`src/rtl/cordic_arbiter.sv`:
```
// Round-robin front end for one shared sine/cosine CORDIC core: clamps and issues
// one angle per cycle, tracks the requester ID alongside the core, routes results back.

module cordic_arbiter_lane (
  input  logic       clk,
  input  logic       rst,
  input  logic       i_hit,
  input  logic       i_clamp,
  input  logic [7:0] i_sine,
  input  logic [7:0] i_cosine,
  output logic       o_valid,
  output logic       o_clamped,
  output logic [7:0] o_sine,
  output logic [7:0] o_cosine
);
  always_ff @(posedge clk or posedge rst) begin
    if (rst) begin
      o_valid   <= 1'b0;
      o_clamped <= 1'b0;
      o_sine    <= '0;
      o_cosine  <= '0;
    end else begin
      o_valid <= i_hit;
      if (i_hit) begin
        o_sine    <= i_sine;
        o_cosine  <= i_cosine;
        o_clamped <= i_clamp;
      end
    end
  end
endmodule

module cordic_arbiter #(
  parameter int NREQ    = 4,
  parameter int LATENCY = 8,
  parameter int ANG_MAX = 100
) (
  input  logic              clk,
  input  logic              rst,
  input  logic [NREQ-1:0]   req_valid,
  input  logic [8*NREQ-1:0] req_angle,
  output logic [NREQ-1:0]   req_ready,
  output logic [NREQ-1:0]   rsp_valid,
  output logic [8*NREQ-1:0] rsp_sine,
  output logic [8*NREQ-1:0] rsp_cosine,
  output logic [NREQ-1:0]   rsp_clamped,
  output logic [7:0]        cor_in,
  input  logic [7:0]        cor_sine,
  input  logic [7:0]        cor_cosine,
  output logic              busy
);
  localparam int IDW = (NREQ > 1) ? $clog2(NREQ) : 1;
  localparam logic signed [7:0] LIM  = 8'(ANG_MAX);
  localparam logic signed [7:0] NLIM = -LIM;

  logic [IDW-1:0]              r_rr;
  logic [IDW-1:0]              w_gid;
  logic                        w_gnt;
  logic [NREQ-1:0]             w_oh;
  logic signed [7:0]           w_ang;
  logic signed [7:0]           w_ang_c;
  logic                        w_clamp;
  // Tag pipe has LATENCY+1 entries: the registered cor_in edge plus LATENCY core cycles.
  logic [LATENCY:0]            r_vld_pipe;
  logic [LATENCY:0][IDW-1:0]   r_id_pipe;
  logic [LATENCY:0]            r_cl_pipe;

  function automatic int wrap(input int x);
    return (x >= NREQ) ? x - NREQ : x;
  endfunction

  always_comb begin
    w_gnt = 1'b0;
    w_gid = '0;
    w_oh  = '0;
    for (int off = 0; off < NREQ; off++) begin
      if (!w_gnt && req_valid[wrap(int'(r_rr) + off)]) begin
        w_gnt = 1'b1;
        w_gid = IDW'(wrap(int'(r_rr) + off));
        w_oh[wrap(int'(r_rr) + off)] = 1'b1;
      end
    end
  end

  assign req_ready = rst ? '0 : w_oh;

  always_comb begin
    w_ang   = $signed(req_angle[8*int'(w_gid) +: 8]);
    w_ang_c = w_ang;
    w_clamp = 1'b0;
    if (w_ang > LIM) begin
      w_ang_c = LIM;
      w_clamp = 1'b1;
    end else if (w_ang < NLIM) begin
      w_ang_c = NLIM;
      w_clamp = 1'b1;
    end
  end

  always_ff @(posedge clk or posedge rst) begin
    if (rst) begin
      r_rr       <= '0;
      cor_in     <= '0;
      r_vld_pipe <= '0;
      r_id_pipe  <= '0;
      r_cl_pipe  <= '0;
    end else begin
      r_vld_pipe <= {r_vld_pipe[LATENCY-1:0], w_gnt};
      r_id_pipe  <= {r_id_pipe[LATENCY-1:0], w_gid};
      r_cl_pipe  <= {r_cl_pipe[LATENCY-1:0], w_gnt & w_clamp};
      cor_in     <= w_gnt ? w_ang_c : 8'sd0;
      if (w_gnt)
        r_rr <= (int'(w_gid) == NREQ-1) ? '0 : w_gid + 1'b1;
    end
  end

  assign busy = |r_vld_pipe;

  for (genvar i = 0; i < NREQ; i++) begin : g_lane
    cordic_arbiter_lane u_lane (
      .clk       (clk),
      .rst       (rst),
      .i_hit     (r_vld_pipe[LATENCY] && (r_id_pipe[LATENCY] == IDW'(i))),
      .i_clamp   (r_cl_pipe[LATENCY]),
      .i_sine    (cor_sine),
      .i_cosine  (cor_cosine),
      .o_valid   (rsp_valid[i]),
      .o_clamped (rsp_clamped[i]),
      .o_sine    (rsp_sine[8*i +: 8]),
      .o_cosine  (rsp_cosine[8*i +: 8])
    );
  end
endmodule

```
`config.mk`:
```
export PLATFORM = asap7
export DESIGN_NAME = cordic_arbiter
export DESIGN_NICKNAME = d
export VERILOG_FILES = /design/src/rtl/cordic_arbiter.sv
export SDC_FILE = /design/constraint.sdc
export NUM_CORES = 1
export LEC_CHECK = 0
export BUFFER_PORTS_ARGS = -buffer_cell BUFx2_ASAP7_75t_R
export CAP_MARGIN = 10
export CORE_ASPECT_RATIO = 0.9
export CORE_MARGIN = 2
export CORE_UTILIZATION = 40
export CORNER = TC
export DETAILED_ROUTE_END_ITERATION = 7
export GPL_TIMING_DRIVEN = 0
export PLACE_DENSITY = 0.67
export SYNTH_ARGS = -nofsm -noshare
export SYNTH_HDL_FRONTEND = slang
export SYNTH_SLANG_ARGS = --single-unit
```
`constraint.sdc`:
```
# times in ps, capacitances in fF
create_clock -name clk -period 1271 [get_ports clk]
set_clock_uncertainty 5 [all_clocks]
set_input_delay 0 -clock clk [delete_from_list [all_inputs] [get_ports clk]]
set_output_delay 0 -clock clk [all_outputs]
set_load 0.5 [all_outputs]
```
==> flow_summary_export.csv, run 1 <==
group,metric,value,unit
die,die_h,17.4,um
finish,final_util,0.587,
clocking,clk_pin_slew,13,ps
job,cap_violations,0,
clocking,cts_setup_buffers,0,
setup_path,reg2reg_depth,11,
yosys,synth_fa_ha_area_frac,0,
clocking,cts_max_path_buffers,2,
setup_path,r2r-start,"r_rr[0]",
finish,syn2layout_area_growth,41.2,%
worst_hold_path,hold_depth,6,
pwr,p_leak,80.2,nW
setup_path,cp-end-kind,"register",
sta,min_period,398,ps
route,detail-route-antenna-nets,0,
placement,placed_cells,877,
worst_hold_path,min-delay-start,"req_angle[29]",
clocking,cts_tree,"built",
sta,fin_crit_sh,0.313,
die,rows,48,
global_route,grt_pass1_wl,2920,um
yosys,synth-xor-area-share,0.00202,
finish,nets,972,
clocking,clk_latency,83,ps
route,drt-initial-drc-count,117,
die,die-width,18.8,um
sta,fin_tns_setup,0,ps
setup_path,cp_cell_sequence,"AND3x1 > AOI211x1 > BUFx3 > AND4x1 > AOI21x1 > BUFx2 > AOI21x1 > BUFx2 > AO221x2 > AO32x1 > BUFx2",
global_route,gr-total-overflow,0,
placement,routabilityCongestion,0.538,
clocking,clockRootBuffer,"BUFx4",
global_route,grt_max_degree,43,
yosys,ys_seq_area_frac,0.564,
sta,finalSetupViolCount,0,
sta,max_freq,2.51,GHz
sta,hold_viol,0,
setup_path,path_max_fanout,10,
yosys,syn-instance-count,524,
sta,whs,3.25,ps
die,die_area,327,um2
worst_hold_path,min_to,"cor_in[5]",
global_route,grt_pass1_vias,5707,
clocking,clock_sinks,118,
clocking,ctsHtreeMaxLevel,4,
yosys,synth_cell_types,35,
pwr,power-per-cell-area,5040,nW/um2
sta,rsz0062_at_grt,"false",
yosys,synth_comb_area_leader,"compound AO/OA/AOI/OAI gates",
yosys,synth_area,79.3,um2
route,m4RoutedLength,218,um
route,routedWlPerCell,1.76,um
route,drtPass1Iterations,3,
pwr,vdd_drop_max,1.51,mV
setup_path,r2r_slack,873,ps
setup_path,cp.required,1330,ps
setup_path,cpMostUsedCell,"BUFx2",
clocking,numCtsBuffers,17,
route,drt_wl_total,1810,um
placement,hpwl,1360,um
setup_path,path_buf_inv,4,
die,initial_core_util,0.415,
die,core_region_area,191,um2
route,vias_per_cell,5.84,
route,dr_wl_m3,851,um
outcome,status,"finished clean",
finish,stdcell_count,1027,
global_route,track_usage,0.0680,
setup_path,regToRegEndpoint,"r_cl_pipe[0]",
sta,tightest_slew,184,ps
finish,diodes,0,
setup_path,crit_path_start_kind,"register",
finish,drive_above_1_share,0.528,
route,wl_m2,696,um
route,drc,0,
yosys,avgSynthCellArea,0.151,um2
setup_path,slowest_delay,82,ps
die,ioPinCount,139,
yosys,synth_compound_area_frac,0.188,
setup_path,cpLargestDelayFamily,"compound AO/OA/AOI/OAI gates",
setup_path,path_class,"register to register",
worst_hold_path,holdCritPathClass,"input port to register",
placement,port_buffers,137,
yosys,synth-seq-cells,118,
yosys,yosys.area_share.simple,0.134,
setup_path,arrival,456,ps
sta,relSlewSlack,0.425,
route,vias,5998,
sta,slew_violations,0,
setup_path,worst_path_max_delay_cell,"DFFASRHQNx1",
yosys,yosys_warnings,1,
[stage by stage]
| stage | instance area, um2 | setup WS (ps) | total power, mW |
|---|---|---|---|
| floorplan | 84.5 | 821 | 0.360 |
| global placement | 97.2 | 686 | 0.426 |
| detailed placement | 98.5 | 909 | 0.430 |
| CTS | 112 | 873 | 0.568 |
| global route | 112 | 858 | 0.586 |
| finish | 112 | 873 | 0.564 |
[synth_stat cells, drive strengths merged]
master     number  share of area
AND2            7         0.0077
AND3            8         0.0088
AND4           17          0.022
AO21            7         0.0077
AO211          10          0.029
AO22            3         0.0050
AO221           6          0.012
AO31            2         0.0059
AO32            1         0.0015
AOI21           4         0.0059
AOI211          7          0.015
BUF            31          0.035
DFFASRHQN     118           0.56
INV           137          0.076
NAND2           4         0.0044
NAND3           2         0.0040
NOR2            3         0.0033
NOR3            1         0.0020
OA21           73          0.094
OA211           3         0.0044
OA22            2         0.0037
OAI21           1         0.0015
OAI22           1         0.0018
OR2            65          0.072
OR3             7         0.0077
OR4             2         0.0028
TIEHI           1        0.00055
XNOR2           1         0.0020
[flip-flops by register name, indices dropped and copies added, names as in the netlist]
register,flops
g_lane.u_lane.o_cosine,32
g_lane.u_lane.o_sine,32
r_id_pipe,18
r_cl_pipe,9
r_vld_pipe,9
cor_in,8
g_lane.u_lane.o_clamped,4
g_lane.u_lane.o_valid,4
r_rr,2
[tightest hold or removal path, stage by stage]
cell and delay (ps):
BUFx2 15, AND4x1 18, AO211x2 21, BUFx2 18, AND3x1 15, BUFx2 17
[cell usage in the layout, fill, tap and decap left out, drive strengths merged]
cell type,instances
AND2,7
AND3,8
AND4,17
AO21,7
AO211,10
AO22,3
AO221,6
AO31,2
AO32,1
AOI21,4
AOI211,7
BUF,315
DFFASRHQN,118
INV,143
NAND2,4
NAND3,2
NOR2,3
NOR3,1
OA21,73
OA211,3
OA22,2
OAI21,1
OAI22,1
OR2,65
OR3,7
OR4,2
TIEHI,118
XNOR2,1
[worst max-delay path by stage]
stage                     startpoint           end  cells after the start
after floorplan                  rst  req_ready[1]                      2
after global placement           rst  req_ready[0]                      4
after detailed placement     r_rr[1]     cor_in[1]                     11
after CTS                    r_rr[0]  r_cl_pipe[0]                     11
after global routing         r_rr[0]  r_cl_pipe[0]                     11
final                        r_rr[0]  r_cl_pipe[0]                     11
[per-layer routing]
metal | GRT usage | vias to the layer above
M4 | 0.0333 | 59
M6 | 0 | 0
M7 | 0 | -
M5 | 0.0163 | 2
M2 | 0.151 | 3291
M1 | - | 2302
M3 | 0.133 | 344
[final cells by class]
class / instances / area, um2
buffer: 31 / 2.78
clock buffer: 26 / 4.52
clock inverter: 6 / 0.467
fill: 1035 / 79.0
inverter: 137 / 6.08
multi-input combinational: 237 / 25.7
sequential: 118 / 44.7
tap: 96 / 2.80
tie: 118 / 5.16
timing repair buffer: 258 / 19.8
[power breakdown]
part | internal, mW | switching [mW]
registers | 0.180 | 0.0152
logic | 0.141 | 0.111
clock network | 0.0729 | 0.0441
total | 0.394 | 0.171
[timing repair]
item                                   4_1_cts  5_1_grt
endpoints found under the hold margin      194        0
gates resized for setup                      0        0
hold buffers                               118        0
[cells by family after synthesis]
family                 count (synthesis)
buffers and inverters                168
AO/OA/AOI/OAI                        120
other                                  1
flip-flops                           118
XOR/XNOR                               1
AND/OR/NAND/NOR                      116
Power figures use the tool's default switching activity.
==> run 2, diff against run 1 <==
ABC_AREA = 1   (was unset)
PLACE_DENSITY = 0.69   (was 0.67)
clock period = 340 ps   (was 1271 ps; I/O delays follow)
==> run 2 against run 1 <==
Effect of this change: the run now ends with negative setup slack unresolved; setup slack lost 950 ps; synthesized cell count rose by 11%; sequential power increased to 4.1 times the previous value; combinational power increased to 7.3 times the previous value; wire length grew 9.4%; cell area grew 8.2%; power rose to 5.5 times the previous value.
==> flow_summary_export.csv, run 2 <==
group,metric,value,unit
outcome,status,"finished, violations left",
outcome,violations,"negative setup slack",
setup_path,path_buf_inv,3,
setup_path,cpMostUsedCell,"AOI21x1",
global_route,grt_pass1_wl,3160,um
yosys,yosysTopAreaCellShare,0.537,
clocking,ctsHtreeMaxLevel,4,
yosys,synth_area,83.3,um2
finish,drive_above_1_share,0.404,
finish,regArea,44.7,um2
die,rows,50,
yosys,yosysTopAreaCell,"DFFASRHQNx1",
route,drtPass1Iterations,4,
finish,stdcell_count,1138,
yosys,synth.most_common_cell,"INVx1",
sta,rsz0062_at_grt,"true",
clocking,clk_latency,81,ps
setup_path,cp.required,393,ps
clocking,clockRootBuffer,"BUFx4",
yosys,synth_common_cells,"INVx1 (131), DFFASRHQNx1 (118), NOR2x1 (93)",
sta,relSlewSlack,0.645,
global_route,grt_max_degree,54,
finish,n_fill_cell,1032,
die,initial_core_util,0.408,
setup_path,cp-end-kind,"register",
setup_path,regToRegEndpoint,"cor_in[2]",
worst_hold_path,hold_depth,7,
route,drt-initial-drc-count,118,
finish,final_util,0.594,
route,detail-route-antenna-nets,0,
die,die_h,17.7,um
sta,setup_slack,-73.8,ps
yosys,yosys-top-cells-area,"DFFASRHQNx1 (54%), NOR2x1 (9.8%), AO21x1 (7.5%)",
die,ioPinCount,139,
yosys,synth_ff_type,"DFFASRHQNx1",
setup_path,slowest_delay,60,ps
die,die_area,340,um2
setup_path,crit_path_start_kind,"register",
setup_path,worst_path_max_delay_cell,"DFFASRHQNx1",
setup_path,cpLargestDelayFamily,"simple AND/OR/NAND/NOR gates",
worst_hold_path,holdCritPathClass,"input port to register",
sta,max_freq,2.42,GHz
sta,fin_tns_setup,-770,ps
setup_path,path_class,"register to register",
route,vias_per_cell,5.64,
route,vias,6418,
die,core_region_area,204,um2
setup_path,r2r-start,"r_rr[0]",
finish,diodes,0,
sta,hold_viol,0,
yosys,yosys_warnings,1,
setup_path,arrival,467,ps
die,die-width,19.2,um
finish,layout_common_cells,"BUFx2 (303), INVx1 (130), DFFASRHQNx1 (118), TIEHIx1 (118), NOR2x1 (90)",
yosys,async_flop_share,1.00,
placement,routabilityCongestion,0.548,
placement,port_buffers,138,
route,drc,0,
sta,tightest_slew,114,ps
clocking,cts_tree,"built",
worst_hold_path,min-delay-start,"req_angle[11]",
clocking,numCtsBuffers,17,
clocking,clock_sinks,118,
yosys,synth-seq-cells,118,
yosys,synth_cell_types,29,
sta,fin_crit_sh,1.22,
route,drt_wl_total,1980,um
sta,slew_violations,0,
sta,min_period,414,ps
finish,mostFrequentLayoutCell,"BUFx2",
finish,reg_top3,"g_lane.u_lane.o_cosine: 32 flops, g_lane.u_lane.o_sine: 32 flops, r_id_pipe: 18 flops",
setup_path,r2r_slack,-74,ps
global_route,gr-total-overflow,0,
yosys,syn-instance-count,581,
clocking,cts_max_path_buffers,2,
finish,nets,1079,
yosys,avgSynthCellArea,0.143,um2
finish,multi_input_area,30.5,um2
worst_hold_path,min_to,"cor_in[3]",
setup_path,reg2reg_depth,15,
pwr,power-per-cell-area,25500,nW/um2
setup_path,cp_cell_sequence,"BUFx12 > XOR2x2 > OAI21x1 > NAND2x2 > NAND2x2 > NOR2x1 > NAND2x1 > AND2x2 > BUFx4f > AOI21x1 > NOR2x2 > AOI21x1 > BUFx3 > OAI21x1 > AOI21x1",
pwr,p_leak,82.4,nW
route,routedWlPerCell,1.74,um
sta,finalSetupViolCount,14,
global_route,track_usage,0.0713,
placement,placed_cells,938,
setup_path,path_max_fanout,6,
pwr,vdd_drop_max,7.59,mV
finish,syn2layout_area_growth,45.5,%
job,cap_violations,0,
placement,hpwl,1360,um
global_route,grt_pass1_vias,6078,
yosys,ys_seq_area_frac,0.537,
clocking,clk_pin_slew,14,ps
-- run 2: cell types whose count changed in the layout (fill, tap and decap cells not counted), moves of 19 or more --
| cell | delta |
|---|---|
| AOI21x1 | +19 |
| NOR2x1 | +87 |
| BUFx2 | +20 |
| AO21x1 | +64 |
| OR2x2 | -65 |
| OA21x2 | -70 |
| BUFx3 | +21 |
| NAND2x1 | +22 |
-- run 2: per-stage QoR --
step                hold slack (ps)  power (mW)  instance area [um2]  setup slack, ps
detailed placement             10.6        2.38                  102            -97.5
CTS                           0.422        3.06                  121            -72.9
finish                         1.78        3.09                  121            -73.8
global route                   1.99        3.22                  121            -87.3
floorplan                      2.90        2.05                 88.5            -61.7
global placement               25.2        2.37                  102            -95.0
-- run 2: kinds of logic (layout without fill, tap and decap cells) --
| family | count (synthesis) | in the layout | synth area share |
|---|---|---|---|
| AND/OR/NAND/NOR | 177 | 178 | 0.212 |
| buffers and inverters | 166 | 505 | 0.107 |
| flip-flops | 118 | 118 | 0.537 |
| AO/OA/AOI/OAI | 116 | 116 | 0.138 |
| XOR/XNOR | 3 | 3 | 0.00595 |
| other | 1 | 118 | 0.000525 |
-- run 2: worst max path at each step --
stage,start,to,slack (ps),cells past startpoint
final,r_rr[0],cor_in[2],-74,15
after global placement,r_rr[1],cor_in[4],-95,14
after CTS,r_rr[0],cor_in[4],-73,15
after global routing,r_rr[0],cor_in[4],-87,16
after detailed placement,r_rr[1],cor_in[4],-97,14
after floorplan,r_rr[0],cor_in[0],-62,15
-- run 2: power breakdown --
group          switching (mW)  internal (mW)
Clock                   0.165          0.275
Sequential              0.107          0.693
Combinational           0.988          0.864
Total                    1.26           1.83
-- run 2: cell type report --
| cell class | count | share of cell area |
|---|---|---|
| Buffer | 31 | 0.0243 |
| Clock buffer | 26 | 0.0376 |
| Clock inverter | 6 | 0.00397 |
| Inverter | 135 | 0.0501 |
| Multi-Input combinational cell | 297 | 0.252 |
| Sequential cell | 118 | 0.369 |
| Tap cell | 100 | 0.0240 |
| Tie cell | 118 | 0.0426 |
| Timing Repair Buffer | 307 | 0.197 |
-- run 2: worst min-delay path: stages --
cell	delay (ps)
BUFx2	15
BUFx2	18
NAND2x1	12
AOI21x1	12
NOR2x2	13
AND2x2	21
NOR2x1	10
-- run 2: what timing repair did --
action                                  4_1_cts  5_1_grt
gates resized for setup                      17        6
setup buffers                                20        4
endpoints found under the setup margin       14       14
hold buffers                                141        0
hold endpoints to repair                    139        0
gates cloned                                  4        0
pin swaps                                    30       29
-- run 2: per-layer routing --
| layer | track usage | vias to the layer above | routed length (um) |
|---|---|---|---|
| M2 | 0.158 | 3474 | 721 |
| M6 | 0 | 0 | 0 |
| M4 | 0.0330 | 68 | 239 |
| M1 | - | 2498 | - |
| M5 | 0.0169 | 0 | 52 |
| M3 | 0.141 | 378 | 967 |
| M7 | 0 | - | 0 |
==> run 3, diff against run 2 <==
CORE_UTILIZATION = 35   (was 40)
MAX_ROUTING_LAYER = M5   (was unset)
PLACE_DENSITY = 0.63   (was 0.69)
SLEW_MARGIN = 10   (was unset)
==> run 3 against run 2 <==
Effect of this change: the run still ends with negative setup slack unresolved; clock power up 6.6%; worst hold slack got worse by 0.36 ps; critical path depth stayed put; largest power group unchanged; maximum frequency rose by 1.2%; sequential share of layout area fell by 0.63 points.
==> flow_summary_export.csv, run 3 (synthesis results as in run 2) <==
group,metric,value,unit
worst_hold_path,hold_depth,9,
setup_path,cp-end-kind,"register",
finish,nets,1101,
global_route,gr-total-overflow,0,
pwr,p_leak,84.9,nW
placement,port_buffers,138,
route,drt-initial-drc-count,142,
clocking,ctsHtreeMaxLevel,4,
setup_path,cp.required,401,ps
sta,setup_slack,-68.9,ps
die,rows,53,
setup_path,path_max_fanout,6,
placement,place_area,103,um2
worst_hold_path,holdCritPathClass,"input port to register",
clocking,clk_pin_slew,14,ps
finish,mostFrequentLayoutCell,"BUFx2",
route,highest_layer,"M5",
outcome,status,"finished, violations left",
route,wl_m2,767,um
route,routedWlPerCell,1.72,um
clocking,numCtsBuffers,17,
setup_path,reg2reg_depth,15,
clocking,clk_latency,88,ps
die,initial_core_util,0.359,
sta,max_freq,2.45,GHz
finish,syn2layout_area_growth,48.1,%
route,drt_wl_total,2010,um
route,detail-route-antenna-nets,0,
sta,relSlewSlack,0.528,
setup_path,arrival,470,ps
route,drc,0,
setup_path,cpLargestDelayFamily,"simple AND/OR/NAND/NOR gates",
pwr,p_total,3.14,mW
setup_path,crit_path_start_kind,"register",
sta,hold_viol,0,
sta,tightest_slew,151,ps
placement,hpwl,1400,um
die,die-width,20.3,um
sta,finalSetupViolCount,14,
sta,min_period,409,ps
setup_path,path_class,"register to register",
clocking,cts_tree,"built",
sta,slew_violations,0,
finish,final_cell_area,123,um2
clocking,cts_max_path_buffers,2,
global_route,grt_pass1_wl,3120,um
setup_path,slowest_delay,59,ps
setup_path,path_buf_inv,2,
job,cap_violations,0,
die,core_region_area,232,um2
global_route,grt_max_degree,52,
clocking,clockRootBuffer,"BUFx4",
outcome,violations,"negative setup slack",
pwr,power-per-cell-area,25500,nW/um2
route,vias_per_cell,5.51,
finish,regArea,44.7,um2
clocking,clock_sinks,118,
setup_path,worstSetupPathDepth,15,
pwr,vdd_drop_max,7.48,mV
route,m4RoutedLength,231,um
finish,drive_above_1_share,0.414,
route,vias,6414,
die,ioPinCount,139,
die,die_area,378,um2
finish,n_fill_cell,1178,
route,dr_wl_m3,954,um
finish,multi_input_area,30.5,um2
setup_path,cp_cell_sequence,"BUFx12 > XOR2x2 > OAI21x1 > NAND2x2 > BUFx3 > OAI21x1 > NOR2x2 > NOR2x2 > NAND2x1 > AOI21x1 > NOR2x2 > NOR2x1 > NAND2x1 > OAI21x1 > NOR2x1",
setup_path,worst_path_max_delay_cell,"DFFASRHQNx1",
sta,rsz0062_at_grt,"true",
sta,fin_crit_sh,1.20,
die,die_h,18.6,um
global_route,grt_pass1_vias,6055,
global_route,track_usage,0.0839,
finish,diodes,0,
finish,layout_common_cells,"BUFx2 (317), INVx1 (130), DFFASRHQNx1 (118), TIEHIx1 (118), NOR2x1 (90)",
route,drtPass1Iterations,3,
placement,routabilityCongestion,0.574,
finish,reg_top3,"g_lane.u_lane.o_cosine: 32 flops, g_lane.u_lane.o_sine: 32 flops, r_id_pipe: 18 flops",
## run 3: area by class of cell
cell class | count | area share
sequential | 118 | 0.363
multi-input combinational | 298 | 0.247
timing repair buffer | 328 | 0.206
inverter | 135 | 0.0495
tie | 118 | 0.0418
clock buffer | 27 | 0.0410
tap | 106 | 0.0251
buffer | 31 | 0.0241
clock inverter | 4 | 0.00272
## run 3: repair_timing
item,4_1_cts,5_1_grt
endpoints found under the setup margin,14,14
hold buffers,146,11
hold endpoints to repair,145,24
gates resized for setup,23,5
setup buffers,23,5
gates cloned,5,0
pin swaps,35,13
## run 3: per-layer routing
| layer | vias to the layer above | GRT usage |
|---|---|---|
| M1 | 2543 | - |
| M2 | 3466 | 0.142 |
| M3 | 351 | 0.127 |
| M4 | 54 | 0.0298 |
| M5 | 0 | 0.0156 |
| M6 | 0 | - |
| M7 | - | - |
## run 3: path summary, 6_finish.rpt
path	startpoint	endpoint	slack, ps
setup / recovery	r_rr[0]	cor_in[3]	-69
hold / removal	req_angle[3]	r_cl_pipe[0]	1
setup reg to reg	r_rr[0]	cor_in[3]	-69
hold reg to reg	r_id_pipe[3]	r_id_pipe[5]	30
max in group asynchronous	rst	g_lane[2].u_lane.o_sine[0]	230
min in group asynchronous	rst	r_vld_pipe[2]	17
## run 3: worst reg2reg max path, stage by stage (launching register included)
cell         delay (ps)
DFFASRHQNx1          59
BUFx12               33
XOR2x2               45
OAI21x1              22
NAND2x2              22
BUFx3                22
OAI21x1              13
NOR2x2               20
NOR2x2               24
NAND2x1              22
AOI21x1              15
NOR2x2               22
NOR2x1               17
NAND2x1              16
OAI21x1              21
NOR2x1               17
## run 3: power breakdown
| group | switching [mW] | leakage, nW | internal (mW) |
|---|---|---|---|
| registers | 0.110 | 20.3 | 0.693 |
| logic | 0.988 | 56.8 | 0.882 |
| clock network | 0.162 | 7.80 | 0.306 |
## run 3: stage by stage
stage          TNS (ps)  setup slack [ps]  cells  hold slack (ps)  utilization
5_1_grt            -935             -83.1   1165            0.206        0.532
6_report           -740             -68.9   1165             1.42        0.532
4_1_cts            -754             -73.3   1149           0.0790        0.526
3_3_place_gp       -693             -96.4    942             25.0        0.439
3_5_place_dp       -673             -96.4    944             16.0        0.443
2_1_floorplan      -394             -61.7    698             2.90            -
